File: src/rtl/mem_rw_arbiter.sv
// mem_rw_arbiter: round-robin merge of a read and a write memory port onto one SRAM.
// Define MEM_RW_ARBITER_PERF_EN to add grant/stall performance counters.
`timescale 1ns/1ps

package mem_rw_arbiter_pkg;

  typedef struct packed {
    logic [31:0] addr;
    logic [63:0] data;
    logic [7:0]  strb;
    logic        write;
  } mem_req_chan_t;

  typedef struct packed {
    logic          q_valid;
    mem_req_chan_t q;
  } mem_req_t;

  typedef struct packed {
    logic        valid;
    logic [63:0] data;
  } mem_rsp_chan_t;

  typedef struct packed {
    logic          q_ready;
    mem_rsp_chan_t p;
  } mem_rsp_t;

endpackage

module mem_rw_arbiter #(
  parameter type mem_req_t = mem_rw_arbiter_pkg::mem_req_t,
  parameter type mem_rsp_t = mem_rw_arbiter_pkg::mem_rsp_t,
  parameter int unsigned AddrWidth = 32,
  parameter int unsigned DataWidth = 64,
  parameter int unsigned NumWords = 1024,
  parameter int unsigned SramLatency = 1,
  localparam int unsigned StrbWidth = DataWidth / 8,
  localparam int unsigned SramAw = $clog2(NumWords),
  localparam int unsigned Off = $clog2(StrbWidth)
) (
  input  logic                 clk_i,
  input  logic                 rst_ni,
  input  mem_req_t             mem_req_i [2],
  output mem_rsp_t             mem_rsp_o [2],
  output logic                 sram_req_o,
  output logic                 sram_we_o,
  output logic [SramAw-1:0]    sram_addr_o,
  output logic [DataWidth-1:0] sram_wdata_o,
  output logic [StrbWidth-1:0] sram_be_o,
`ifdef MEM_RW_ARBITER_PERF_EN
  input  logic                 perf_clr_i,
  output logic [31:0]          perf_gnt_o [2],
  output logic [31:0]          perf_stall_o,
`endif
  input  logic [DataWidth-1:0] sram_rdata_i
);

  logic       rr_ptr;
  logic [1:0] valid;
  logic [1:0] grant;
  logic       gnt_port;
  logic       gnt_any;
  mem_req_t   sel;

  logic [SramLatency-1:0] pipe_vld;
  logic [SramLatency-1:0] pipe_port;
  logic [SramLatency-1:0] pipe_we;

  logic rsp_vld;
  logic rsp_port;
  logic rsp_we;

  always_comb begin
    valid = {mem_req_i[1].q_valid, mem_req_i[0].q_valid};
    unique case (valid)
      2'b01:   grant = 2'b01;
      2'b10:   grant = 2'b10;
      2'b11:   grant = rr_ptr ? 2'b10 : 2'b01;
      default: grant = 2'b00;
    endcase
    gnt_port = grant[1];
    gnt_any  = |grant;
  end

  // Idle cycles drive all SRAM fields low, not just the chip enable.
  always_comb begin
    sel          = mem_req_i[gnt_port];
    sram_req_o   = gnt_any;
    sram_we_o    = 1'b0;
    sram_addr_o  = '0;
    sram_wdata_o = '0;
    sram_be_o    = '0;
    if (gnt_any) begin
      sram_we_o    = sel.q.write;
      sram_addr_o  = sel.q.addr[Off +: SramAw];
      sram_wdata_o = sel.q.data;
      sram_be_o    = sel.q.strb;
    end
  end

  always_ff @(posedge clk_i or negedge rst_ni) begin
    if (!rst_ni) begin
      rr_ptr <= 1'b0;
    end else if (gnt_any) begin
      rr_ptr <= ~gnt_port;
    end
  end

  always_ff @(posedge clk_i or negedge rst_ni) begin
    if (!rst_ni) begin
      pipe_vld  <= '0;
      pipe_port <= '0;
      pipe_we   <= '0;
    end else begin
      pipe_vld[0]  <= gnt_any;
      pipe_port[0] <= gnt_port;
      pipe_we[0]   <= sram_we_o;
      for (int i = 1; i < SramLatency; i++) begin
        pipe_vld[i]  <= pipe_vld[i-1];
        pipe_port[i] <= pipe_port[i-1];
        pipe_we[i]   <= pipe_we[i-1];
      end
    end
  end

  assign rsp_vld  = pipe_vld[SramLatency-1];
  assign rsp_port = pipe_port[SramLatency-1];
  assign rsp_we   = pipe_we[SramLatency-1];

  always_comb begin
    for (int i = 0; i < 2; i++) begin
      mem_rsp_o[i]         = '0;
      mem_rsp_o[i].q_ready = grant[i];
      if (rsp_vld && (rsp_port == 1'(i))) begin
        mem_rsp_o[i].p.valid = 1'b1;
        mem_rsp_o[i].p.data  = rsp_we ? '0 : sram_rdata_i;
      end
    end
  end

`ifdef MEM_RW_ARBITER_PERF_EN
  // Clear has priority over a same-cycle increment.
  always_ff @(posedge clk_i or negedge rst_ni) begin
    if (!rst_ni) begin
      perf_gnt_o[0] <= '0;
      perf_gnt_o[1] <= '0;
      perf_stall_o  <= '0;
    end else if (perf_clr_i) begin
      perf_gnt_o[0] <= '0;
      perf_gnt_o[1] <= '0;
      perf_stall_o  <= '0;
    end else begin
      for (int i = 0; i < 2; i++) begin
        if (grant[i] && (perf_gnt_o[i] != '1)) begin
          perf_gnt_o[i] <= perf_gnt_o[i] + 32'd1;
        end
      end
      if ((&valid) && (perf_stall_o != '1)) begin
        perf_stall_o <= perf_stall_o + 32'd1;
      end
    end
  end
`endif

  logic unused_addr;
  assign unused_addr = ^{mem_req_i[0].q.addr, mem_req_i[1].q.addr};

  for (genvar p = 0; p < 2; p++) begin : g_chk
    assert property (@(posedge clk_i) disable iff (!rst_ni)
      mem_req_i[p].q_valid && !mem_rsp_o[p].q_ready
      |=> mem_req_i[p].q_valid && $stable(mem_req_i[p].q));
    if (AddrWidth > Off + SramAw) begin : g_hi
      assert property (@(posedge clk_i) disable iff (!rst_ni)
        mem_req_i[p].q_valid
        |-> mem_req_i[p].q.addr[AddrWidth-1:Off+SramAw] == '0);
    end
  end

endmodule
File: config.mk
export PLATFORM = asap7
export DESIGN_NAME = mem_rw_arbiter
export DESIGN_NICKNAME = d
export VERILOG_FILES = /design/src/rtl/mem_rw_arbiter.sv
export SDC_FILE = /design/constraint.sdc
export NUM_CORES = 1
export LEC_CHECK = 0
export BUFFER_PORTS_ARGS = -buffer_cell BUFx2_ASAP7_75t_R
export CAP_MARGIN = 40
export CORE_AREA = 1 1 16 16.2
export CORNER = TC
export CTS_BUF_LIST = BUFx8_ASAP7_75t_R BUFx16f_ASAP7_75t_R
export DETAILED_ROUTE_END_ITERATION = 8
export DIE_AREA = 0 0 17 17.2
export SYNTH_ARGS = -nofsm -noshare
export SYNTH_HDL_FRONTEND = slang
export SYNTH_SLANG_ARGS = --single-unit
export TNS_END_PERCENT = 30
File: constraint.sdc
# times in ps, capacitances in fF
create_clock -name clk_i -period 270 [get_ports clk_i]
set_input_delay 13.5 -clock clk_i [delete_from_list [all_inputs] [get_ports clk_i]]
set_output_delay 13.5 -clock clk_i [all_outputs]
set_load 2 [all_outputs]
==> results.yml, run 1 <==
finish:
  nets: 981
  post-route-cell-area_um2: 63.2
  layout-drive-gt1-share_pct: 85.9
  post-route-util_pct: 27.9
  syn_to_final_growth_pct: 133
  fillers: 1039
  diodes: 0
die:
  ios: 494
  die_area_um2: 292
  coreArea_um2: 226
  initial_core_util_pct: 12.0
  die_w_um: 17
  rows: 56
  fp.dieH_um: 17.2
setup_path:
  worst_r2r_path_depth: 3
  regToRegSetupSlack_ps: 76
  critical_path_class: "flip-flop to primary output"
  cp_max_fo: 37
  reg2reg_to: "pipe_port$_DFF_PN0_"
  crit_path_start_kind: "flip-flop"
  arrival_ps: 254
  cp-end-kind: "primary output"
  cp-startpoint: "rr_ptr$_DFFE_PN0P_"
  r2r_start: "rr_ptr$_DFFE_PN0P_"
  endpoint: "sram_wdata_o[51]"
  cp.required_ps: 257
sta:
  worstMarginPinSlew_ps: 165
  drv_slew: 0
  hold_viol: 0
  slew_headroom_pct: 48.5
  skew_ps: 0.632
  holdWs_ps: 3.15
  grt_setup_unrepaired: "yes"
  period_minus_slack_ps: 267
  setup_viol: 0
  period_share_pct: 98.9
  fmax_ghz: 3.75
clock_tree:
  numCtsBuffers: 3
  numClockSinks: 4
  h-tree-depth: 1
  clk_pin_slew_worst_paths_ps: 9
  clockRootBuffer: "BUFx8"
  cts_buffer_depth: 2
  clock_latency_ps: 41
  cts_tree: "built"
detailed_routing:
  wire_per_inst_um: 2.17
  wl_um: 1760
  drcViolationCount: 0
  via_per_inst: 6.06
  drt_iter0_drc: 79
  first_pass_iters: 4
  vias: 4925
  drtAntennaViolNets: 0
power_and_ir_drop:
  comb_power_share_pct: 83.5
  p_sw_uw: 155
  cellLeakagePower_nw: 63.1
  pwr-share-clk_pct: 11.9
  p_int_uw: 230
  total_power_uw: 386
  switching_share_pct: 40.3
  p_seq_share_pct: 4.6
  ir_drop_v: 0.00136
  cellPowerDensity_nw_per_um2: 6100
synth:
  yosysTopAreaCell: "AND2x2"
  yosysSeqAreaShare_pct: 5.58
  ys_ff_latch: 4
  ys_warn_count: 1
  yosysTopAreaCellShare_pct: 41.9
  synth.avg_cell_area_um2: 0.100
  netlist_instances: 271
  synth_area_um2: 27.2
  yosysMostFrequentCell: "AND2x2"
  synth_cell_types: 14
  synthTopCellsByArea: "AND2x2 (42%), AO32x1 (36%), BUFx2 (8.6%)"
  dominantRegCellSynth: "DFFASRHQNx1"
  synth_async_sr_flop_share_pct: 100
  synth_commonest_cells: "AND2x2 (130), AO32x1 (83), BUFx2 (32)"
global_routing:
  grt_pass1_vias: 4757
  grt_pass1_wl_um: 2440
  grtUsageTotal_pct: 6.35
  globalRouteOverflowTotal: 0
  grt_max_degree: 87
placement:
  io_buffers: 449
  gp_congestion: 0.614
  hpwlAfterDp_um: 1470
  dpl-instance-area_um2: 60.7
hold_path:
  hp-class: "primary input to flip-flop"
  holdCritStartpoint: "mem_req_i[211]"
run:
  maxCapViolations: 0
run_status:
  status: "completed"
what timing repair did:
item / in CTS / in global routing
endpoints found under the hold margin: 5 / 0
gates resized for setup: 4 / 34
setup buffers: 1 / 2
pin swaps: 1 / 16
hold buffers: 4 / 0
gates cloned: 0 / 2
endpoints found under the setup margin: 63 / 181
layout by cell type (no fill, tap or decap), drive strengths merged:
master	instances
AO32	83
NOR2	1
AND2	130
OA21	2
NAND2	2
DFFASRHQN	4
INV	4
BUF	468
OR2	1
AND3	2
TIEHI	4
logic make-up after synthesis:
kind of cell | Yosys count | share of synthesized area, %
DFF | 4 | 5.58
other | 1 | 0.161
and+or+nand+nor | 136 | 43.8
buffers and inverters | 45 | 14.1
AOI/OAI and AO/OA | 85 | 36.4
worst max-delay path: stages (launching register included):
cell and delay (ps):
DFFASRHQNx1 66, OA21x2 37, BUFx6f 27, AO32x1 45
BUFx3 23
how the worst min path moves through the flow:
stage	end	slack, ps	cells past startpoint
after floorplan	pipe_port$_DFF_PN0_	-8	0
after CTS	rr_ptr$_DFFE_PN0P_	2	2
final	rr_ptr$_DFFE_PN0P_	3	2
after detailed placement	rr_ptr$_DFFE_PN0P_	10	1
after global routing	rr_ptr$_DFFE_PN0P_	4	2
after global placement	rr_ptr$_DFFE_PN0P_	10	1
registers in the layout, summed over array words and instances (netlist names):
name       cells
pipe_port      1
pipe_vld       1
rr_ptr         1
pipe_we        1
per-layer routing:
layer / vias to the layer above / routed length, um / global-route usage [%]
M7: - / 3 / 0
M6: 2 / 0 / 0
M5: 2 / 150 / 3.19
M4: 188 / 444 / 6.51
M3: 642 / 669 / 10.4
M2: 2215 / 492 / 11.8
M1: 1876 / - / -
power by group through the flow:
stage | Sequential, mW | Combinational, mW | Clock, mW
floorplan | 0.0180 | 0.167 | 0
global placement | 0.0183 | 0.309 | 0
CTS | 0.0181 | 0.313 | 0.0470
detailed placement | 0.0183 | 0.309 | 0
finish | 0.0179 | 0.322 | 0.0459
global route | 0.0182 | 0.335 | 0.0482
layout make-up:
class | instances | area (um^2) | share of cell area [%]
Multi-Input combinational cell | 221 | 22.5 | 35.6
Timing Repair Buffer | 465 | 35.1 | 55.5
Clock buffer | 3 | 0.525 | 0.830
Sequential cell | 4 | 1.52 | 2.40
Inverter | 4 | 0.175 | 0.277
Tie cell | 4 | 0.175 | 0.277
Tap cell | 112 | 3.27 | 5.17
per-stage QoR:
step	worst slack [ps]	setup TNS, ps	cells
after floorplan	72.4	0	274
after global placement	37.0	0	801
after detailed placement	35.0	0	801
after CTS	0.930	0	809
after global routing	-5.17	-148	813
final	3.00	0	813
(Power assumes the default switching activity.)
==> run 2, diff against run 1 <==
--- a/config.mk
+++ b/config.mk
@@ -6,12 +6,15 @@
 export NUM_CORES = 1
 export LEC_CHECK = 0
 export BUFFER_PORTS_ARGS = -buffer_cell BUFx2_ASAP7_75t_R
-export CAP_MARGIN = 40
-export CORE_AREA = 1 1 16 16.2
+export CELL_PAD_IN_SITES_DETAIL_PLACEMENT = 1
+export CELL_PAD_IN_SITES_GLOBAL_PLACEMENT = 1
+export CORE_AREA = 1 1 15.9 16.1
 export CORNER = TC
 export CTS_BUF_LIST = BUFx8_ASAP7_75t_R BUFx16f_ASAP7_75t_R
 export DETAILED_ROUTE_END_ITERATION = 8
-export DIE_AREA = 0 0 17 17.2
+export DIE_AREA = 0 0 16.9 17.1
+export PLACE_DENSITY_LB_ADDON = 0.1
+export SKIP_LAST_GASP = 1
 export SYNTH_ARGS = -nofsm -noshare
 export SYNTH_HDL_FRONTEND = slang
 export SYNTH_SLANG_ARGS = --single-unit
==> run 2 against run 1 <==
Compared with the run above: the run now ends with negative setup slack unresolved; clock-buffer cell count is the same; worst setup slack got worse by 23 ps; flip-flop and latch count unchanged; critical path depth up 1; non-clock buffer count down 1; sequential power hardly changed; largest cell class unchanged; largest power group unchanged.
==> results.yml, run 2 (synthesis gave the netlist of run 1 again) <==
finish:
  layout-drive-gt1-share_pct: 85.7
  layout_commonest_cell: "BUFx2"
  syn_to_final_growth_pct: 130
  most-common-layout-cells: "BUFx2 (453), AND2x2 (121), AO32x1 (83)"
  diodes: 0
  nets: 980
  post-route-util_pct: 28.3
  post-route-cell-area_um2: 62.4
  multi_input_area_um2: 22.3
  fillers: 1407
  final_cells: 810
  seq_area_um2: 1.52
setup_path:
  arrival_ps: 277
  worst_r2r_path_depth: 3
  cp_max_fo: 64
  crit_slowest_cell: "DFFASRHQNx1"
  cp-end-kind: "primary output"
  reg2reg_to: "pipe_we$_DFF_PN0_"
  regToRegSetupSlack_ps: 65
  critical_path_class: "flip-flop to primary output"
  slowest_delay_ps: 62
  cp.required_ps: 257
  crit_path_start_kind: "flip-flop"
  r2r_start: "rr_ptr$_DFFE_PN0P_"
  cp_cell_sequence: "INVx1, AND3x1, BUFx12, AND2x2, BUFx2"
clock_tree:
  numClockSinks: 4
  clock_latency_ps: 40
  cts_buffer_depth: 2
  numCtsBuffers: 3
  cts_tree: "built"
  h-tree-depth: 1
  clockRootBuffer: "BUFx8"
  clk_pin_slew_worst_paths_ps: 9
global_routing:
  grt_pass1_vias: 5167
  globalRouteOverflowTotal: 0
  grt_pass1_wl_um: 2890
  grtUsageTotal_pct: 7.75
  grt_max_degree: 87
sta:
  hold_viol: 0
  grt_setup_unrepaired: "yes"
  setup_viol: 44
  period_minus_slack_ps: 290
  postLayoutSetupSlackWorst_ps: -20.1
  worstMarginPinSlew_ps: 139
  drv_slew: 0
  holdWs_ps: 3.24
  fmax_ghz: 3.45
  period_share_pct: 107
  slew_headroom_pct: 56.6
  skew_ps: 0.475
detailed_routing:
  drtAntennaViolNets: 0
  drt_iter0_drc: 52
  wl_um: 2000
  first_pass_iters: 3
  vias: 4957
  drcViolationCount: 0
  via_per_inst: 6.12
  wire_per_inst_um: 2.46
die:
  rows: 55
  coreArea_um2: 221
  die_w_um: 16.9
  initial_core_util_pct: 12.3
  fp.dieH_um: 17.1
  die_area_um2: 289
  ios: 494
power_and_ir_drop:
  ir_drop_v: 0.00149
  total_power_uw: 379
  cellLeakagePower_nw: 61.4
  cellPowerDensity_nw_per_um2: 6070
hold_path:
  hp-class: "primary input to flip-flop"
  worstHoldEndpoint: "rr_ptr$_DFFE_PN0P_"
  holdCritStartpoint: "mem_req_i[211]"
  hold_depth: 2
placement:
  gp_congestion: 0.584
  placed_cells: 800
  io_buffers: 449
  hpwlAfterDp_um: 1750
  dpl-instance-area_um2: 60.6
run_status:
  violations: "negative setup slack"
  status: "complete, but fails checks"
run:
  maxCapViolations: 0
## run 2: cell count changes in the layout (fill, tap and decap cells not counted), moves of 3 or more
cell,previous run,this run
BUFx3,19,6
BUFx2,438,453
AND2x4,12,9
AND2x2,118,121
## run 2: metal layers
layer	part of all wire, %	up-vias	GRT usage, %	wire length [um]
M1	-	1874	-	-
M3	40	543	13.8	806
M5	10	0	4.63	201
M6	0	0	0	0
M7	0	-	0	0
M4	21	212	7.31	417
M2	29	2328	12.9	571
## run 2: through the flow
| stage | setup TNS (ps) | setup WS [ps] |
|---|---|---|
| floorplan | 0 | 72.4 |
| global placement | 0 | 36.7 |
| detailed placement | 0 | 32.6 |
| CTS | -0.749 | -0.749 |
| global route | -326 | -11.2 |
| finish | -607 | -20.1 |
## run 2: repair_timing
item                                    CTS  global route
hold buffers                              4             0
pin swaps                                 1             0
hold endpoints to repair                  5             0
resized for setup                         3            12
endpoints found under the setup margin  147           143
setup buffers                             1             2
## run 2: report_power, final
group,internal (mW),total [mW],switching (mW),leakage [nW]
Sequential,0.0164,0.0177,0.00131,0.722
Combinational,0.170,0.316,0.145,60.0
Clock,0.0373,0.0453,0.00800,0.716
## run 2: area by class of cell
class                      instances  share of cell area [%]
multi-input combinational        221                    35.8
timing repair buffer             464                    55.2
clock buffer                       3                   0.842
tie                                4                   0.281
tap                              110                    5.14
sequential                         4                    2.43
inverter                           4                   0.281
## run 2: worst max path at each step
stage               slack [ps]  depth (start not counted)           startpoint               end
floorplan                   72                          5  pipe_port$_DFF_PN0_     mem_rsp_o[10]
global placement            37                          4   rr_ptr$_DFFE_PN0P_  sram_wdata_o[61]
detailed placement          33                          4   rr_ptr$_DFFE_PN0P_         sram_we_o
CTS                       -0.7                          4   rr_ptr$_DFFE_PN0P_         sram_we_o
global route               -11                          4   rr_ptr$_DFFE_PN0P_  sram_wdata_o[61]
finish                     -20                          5   pipe_vld$_DFF_PN0_    mem_rsp_o[112]
## run 2: critical path: cells and delay by family (launching register included)
| family | cells | cell delay [ps] |
|---|---|---|
| buf+inv | 3 | 73 |
| flops | 1 | 62 |
| simple gates | 2 | 67 |
==> run 3, diff against run 2 <==
--- a/config.mk
+++ b/config.mk
@@ -14,6 +14,7 @@
 export DETAILED_ROUTE_END_ITERATION = 8
 export DIE_AREA = 0 0 16.9 17.1
 export PLACE_DENSITY_LB_ADDON = 0.1
+export RECOVER_POWER = 100
 export SKIP_LAST_GASP = 1
 export SYNTH_ARGS = -nofsm -noshare
 export SYNTH_HDL_FRONTEND = slang
==> run 3 against run 2 <==
Compared with the run above: the flow still finishes with violations (negative setup slack); final cell count unchanged; maximum frequency about the same; sequential power about the same; clock power about the same; global-route usage unchanged; worst setup slack about the same.
==> results.yml, run 3 (synthesis gave the netlist of run 1 again) <==
run_status:
  status: "complete, but fails checks"
  violations: "negative setup slack"
power_and_ir_drop:
  total_power_uw: 378
  cellPowerDensity_nw_per_um2: 6070
  ir_drop_v: 0.00144
  cellLeakagePower_nw: 61.2
finish:
  nets: 980
  diodes: 0
  syn_to_final_growth_pct: 129
  fillers: 1404
  post-route-cell-area_um2: 62.3
  layout_commonest_cell: "BUFx2"
  most-common-layout-cells: "BUFx2 (456), AND2x2 (121), AO32x1 (83)"
  layout-drive-gt1-share_pct: 85.7
die:
  coreArea_um2: 221
  rows: 55
  fp.dieH_um: 17.1
  die_area_um2: 289
  ios: 494
  initial_core_util_pct: 12.3
  die_w_um: 16.9
setup_path:
  cp_max_fo: 64
  cpLargestDelayFamily: "buffers and inverters"
  regToRegSetupSlack_ps: 66
  cp_cell_sequence: "INVx1, AND3x1, BUFx12, AND2x2, BUFx2"
  cp-end-kind: "primary output"
  slowest_delay_ps: 62
  crit_slowest_cell: "DFFASRHQNx1"
  crit_path_start_kind: "flip-flop"
  arrival_ps: 277
  cp.required_ps: 257
  crit_buf_inv: 3
  critical_path_class: "flip-flop to primary output"
detailed_routing:
  drt_iter0_drc: 59
  via_per_inst: 6.13
  drcViolationCount: 0
  wl_m3_um: 806
  wl_um: 2000
  wl_m2_um: 572
  wire_per_inst_um: 2.47
  vias: 4966
  wl_m4_um: 418
  first_pass_iters: 2
  drtAntennaViolNets: 0
clock_tree:
  h-tree-depth: 1
  clk_pin_slew_worst_paths_ps: 9
  clock_latency_ps: 40
  cts_buffer_depth: 2
  numCtsBuffers: 3
  cts_tree: "built"
  numClockSinks: 4
  clockRootBuffer: "BUFx8"
global_routing:
  grt_pass1_vias: 5167
  grt_max_degree: 87
  grtUsageTotal_pct: 7.75
  globalRouteOverflowTotal: 0
  grt_pass1_wl_um: 2890
sta:
  worstMarginPinSlew_ps: 137
  grt_setup_unrepaired: "yes"
  hold_viol: 0
  setup_viol: 54
  period_minus_slack_ps: 290
  postLayoutSetupSlackWorst_ps: -20.0
  skew_ps: 0.475
  fmax_ghz: 3.45
  slew_headroom_pct: 57.2
  drv_slew: 0
  period_share_pct: 107
placement:
  gp_congestion: 0.584
  io_buffers: 449
  dpl-instance-area_um2: 60.6
  place_ws_ps: 32.6
  hpwlAfterDp_um: 1750
run:
  maxCapViolations: 0
hold_path:
  hp-class: "primary input to flip-flop"
[run 3: cell count changes in the layout (fill, tap and decap cells not counted)]
cell | before | now
BUFx3 | 6 | 4
BUFx2 | 453 | 456
BUFx6f | 3 | 2
[run 3: worst paths after layout]
path	start	to	cells after the start
worst min-delay path	mem_req_i[211]	rr_ptr$_DFFE_PN0P_	2
worst max-delay path	pipe_vld$_DFF_PN0_	mem_rsp_o[112]	5
max in group asynchronous	rst_ni	pipe_we$_DFF_PN0_	4
min in group asynchronous	rst_ni	pipe_vld$_DFF_PN0_	4
worst max register to register	rr_ptr$_DFFE_PN0P_	pipe_we$_DFF_PN0_	3
worst min register to register	rr_ptr$_DFFE_PN0P_	rr_ptr$_DFFE_PN0P_	2
[run 3: report_power, final]
group / total (mW) / switching, mW / internal [mW] / leakage, nW
combinational: 0.315 / 0.145 / 0.170 / 59.8
sequential: 0.0177 / 0.00129 / 0.0164 / 0.722
clock: 0.0453 / 0.00800 / 0.0373 / 0.716
[run 3: timing repair]
action / in CTS / in global routing
gates cloned: 0 / 0
setup buffers: 1 / 2
hold endpoints to repair: 5 / 0
hold buffers: 4 / 0
pin swaps: 1 / 0
setup endpoints to repair: 147 / 143
resized for setup: 3 / 12
[run 3: routing by layer]
metal  track usage [%]  up-vias  part of all wire [%]
M4                7.31      212                    21
M7                   0        -                     0
M1                   -     1874                     -
M5                4.63        0                    10
M2                12.9     2326                    29
M6                   0        0                     0
M3                13.8      554                    40
[run 3: worst register-to-register path, delay by kind of cell (launching register included)]
family                 cells  stage delay, ps
buffers and inverters      1              46
AO/OA/AOI/OAI              1              43
AND/OR/NAND/NOR            1              28
flip-flops                 1              67
[run 3: area by class of cell]
class	instances	area (um^2)	share of cell area, %
inverters	4	0.175	0.281
clock buffers	3	0.525	0.843
tie cells	4	0.175	0.281
flip-flops and latches	4	1.52	2.44
multi-input cells	221	22.3	35.8
well taps	110	3.21	5.15
repair buffers	464	34.4	55.2
[run 3: through the flow]
step	hold WS (ps)	std cells	setup TNS [ps]	util, %
6_report	3.24	810	-613	28.2
5_1_grt	4.41	810	-572	28.2
4_1_cts	3.06	808	-0.749	27.9
3_5_place_dp	8.97	800	0	27.5
3_3_place_gp	8.78	800	0	27.5
2_1_floorplan	-7.66	274	0	-
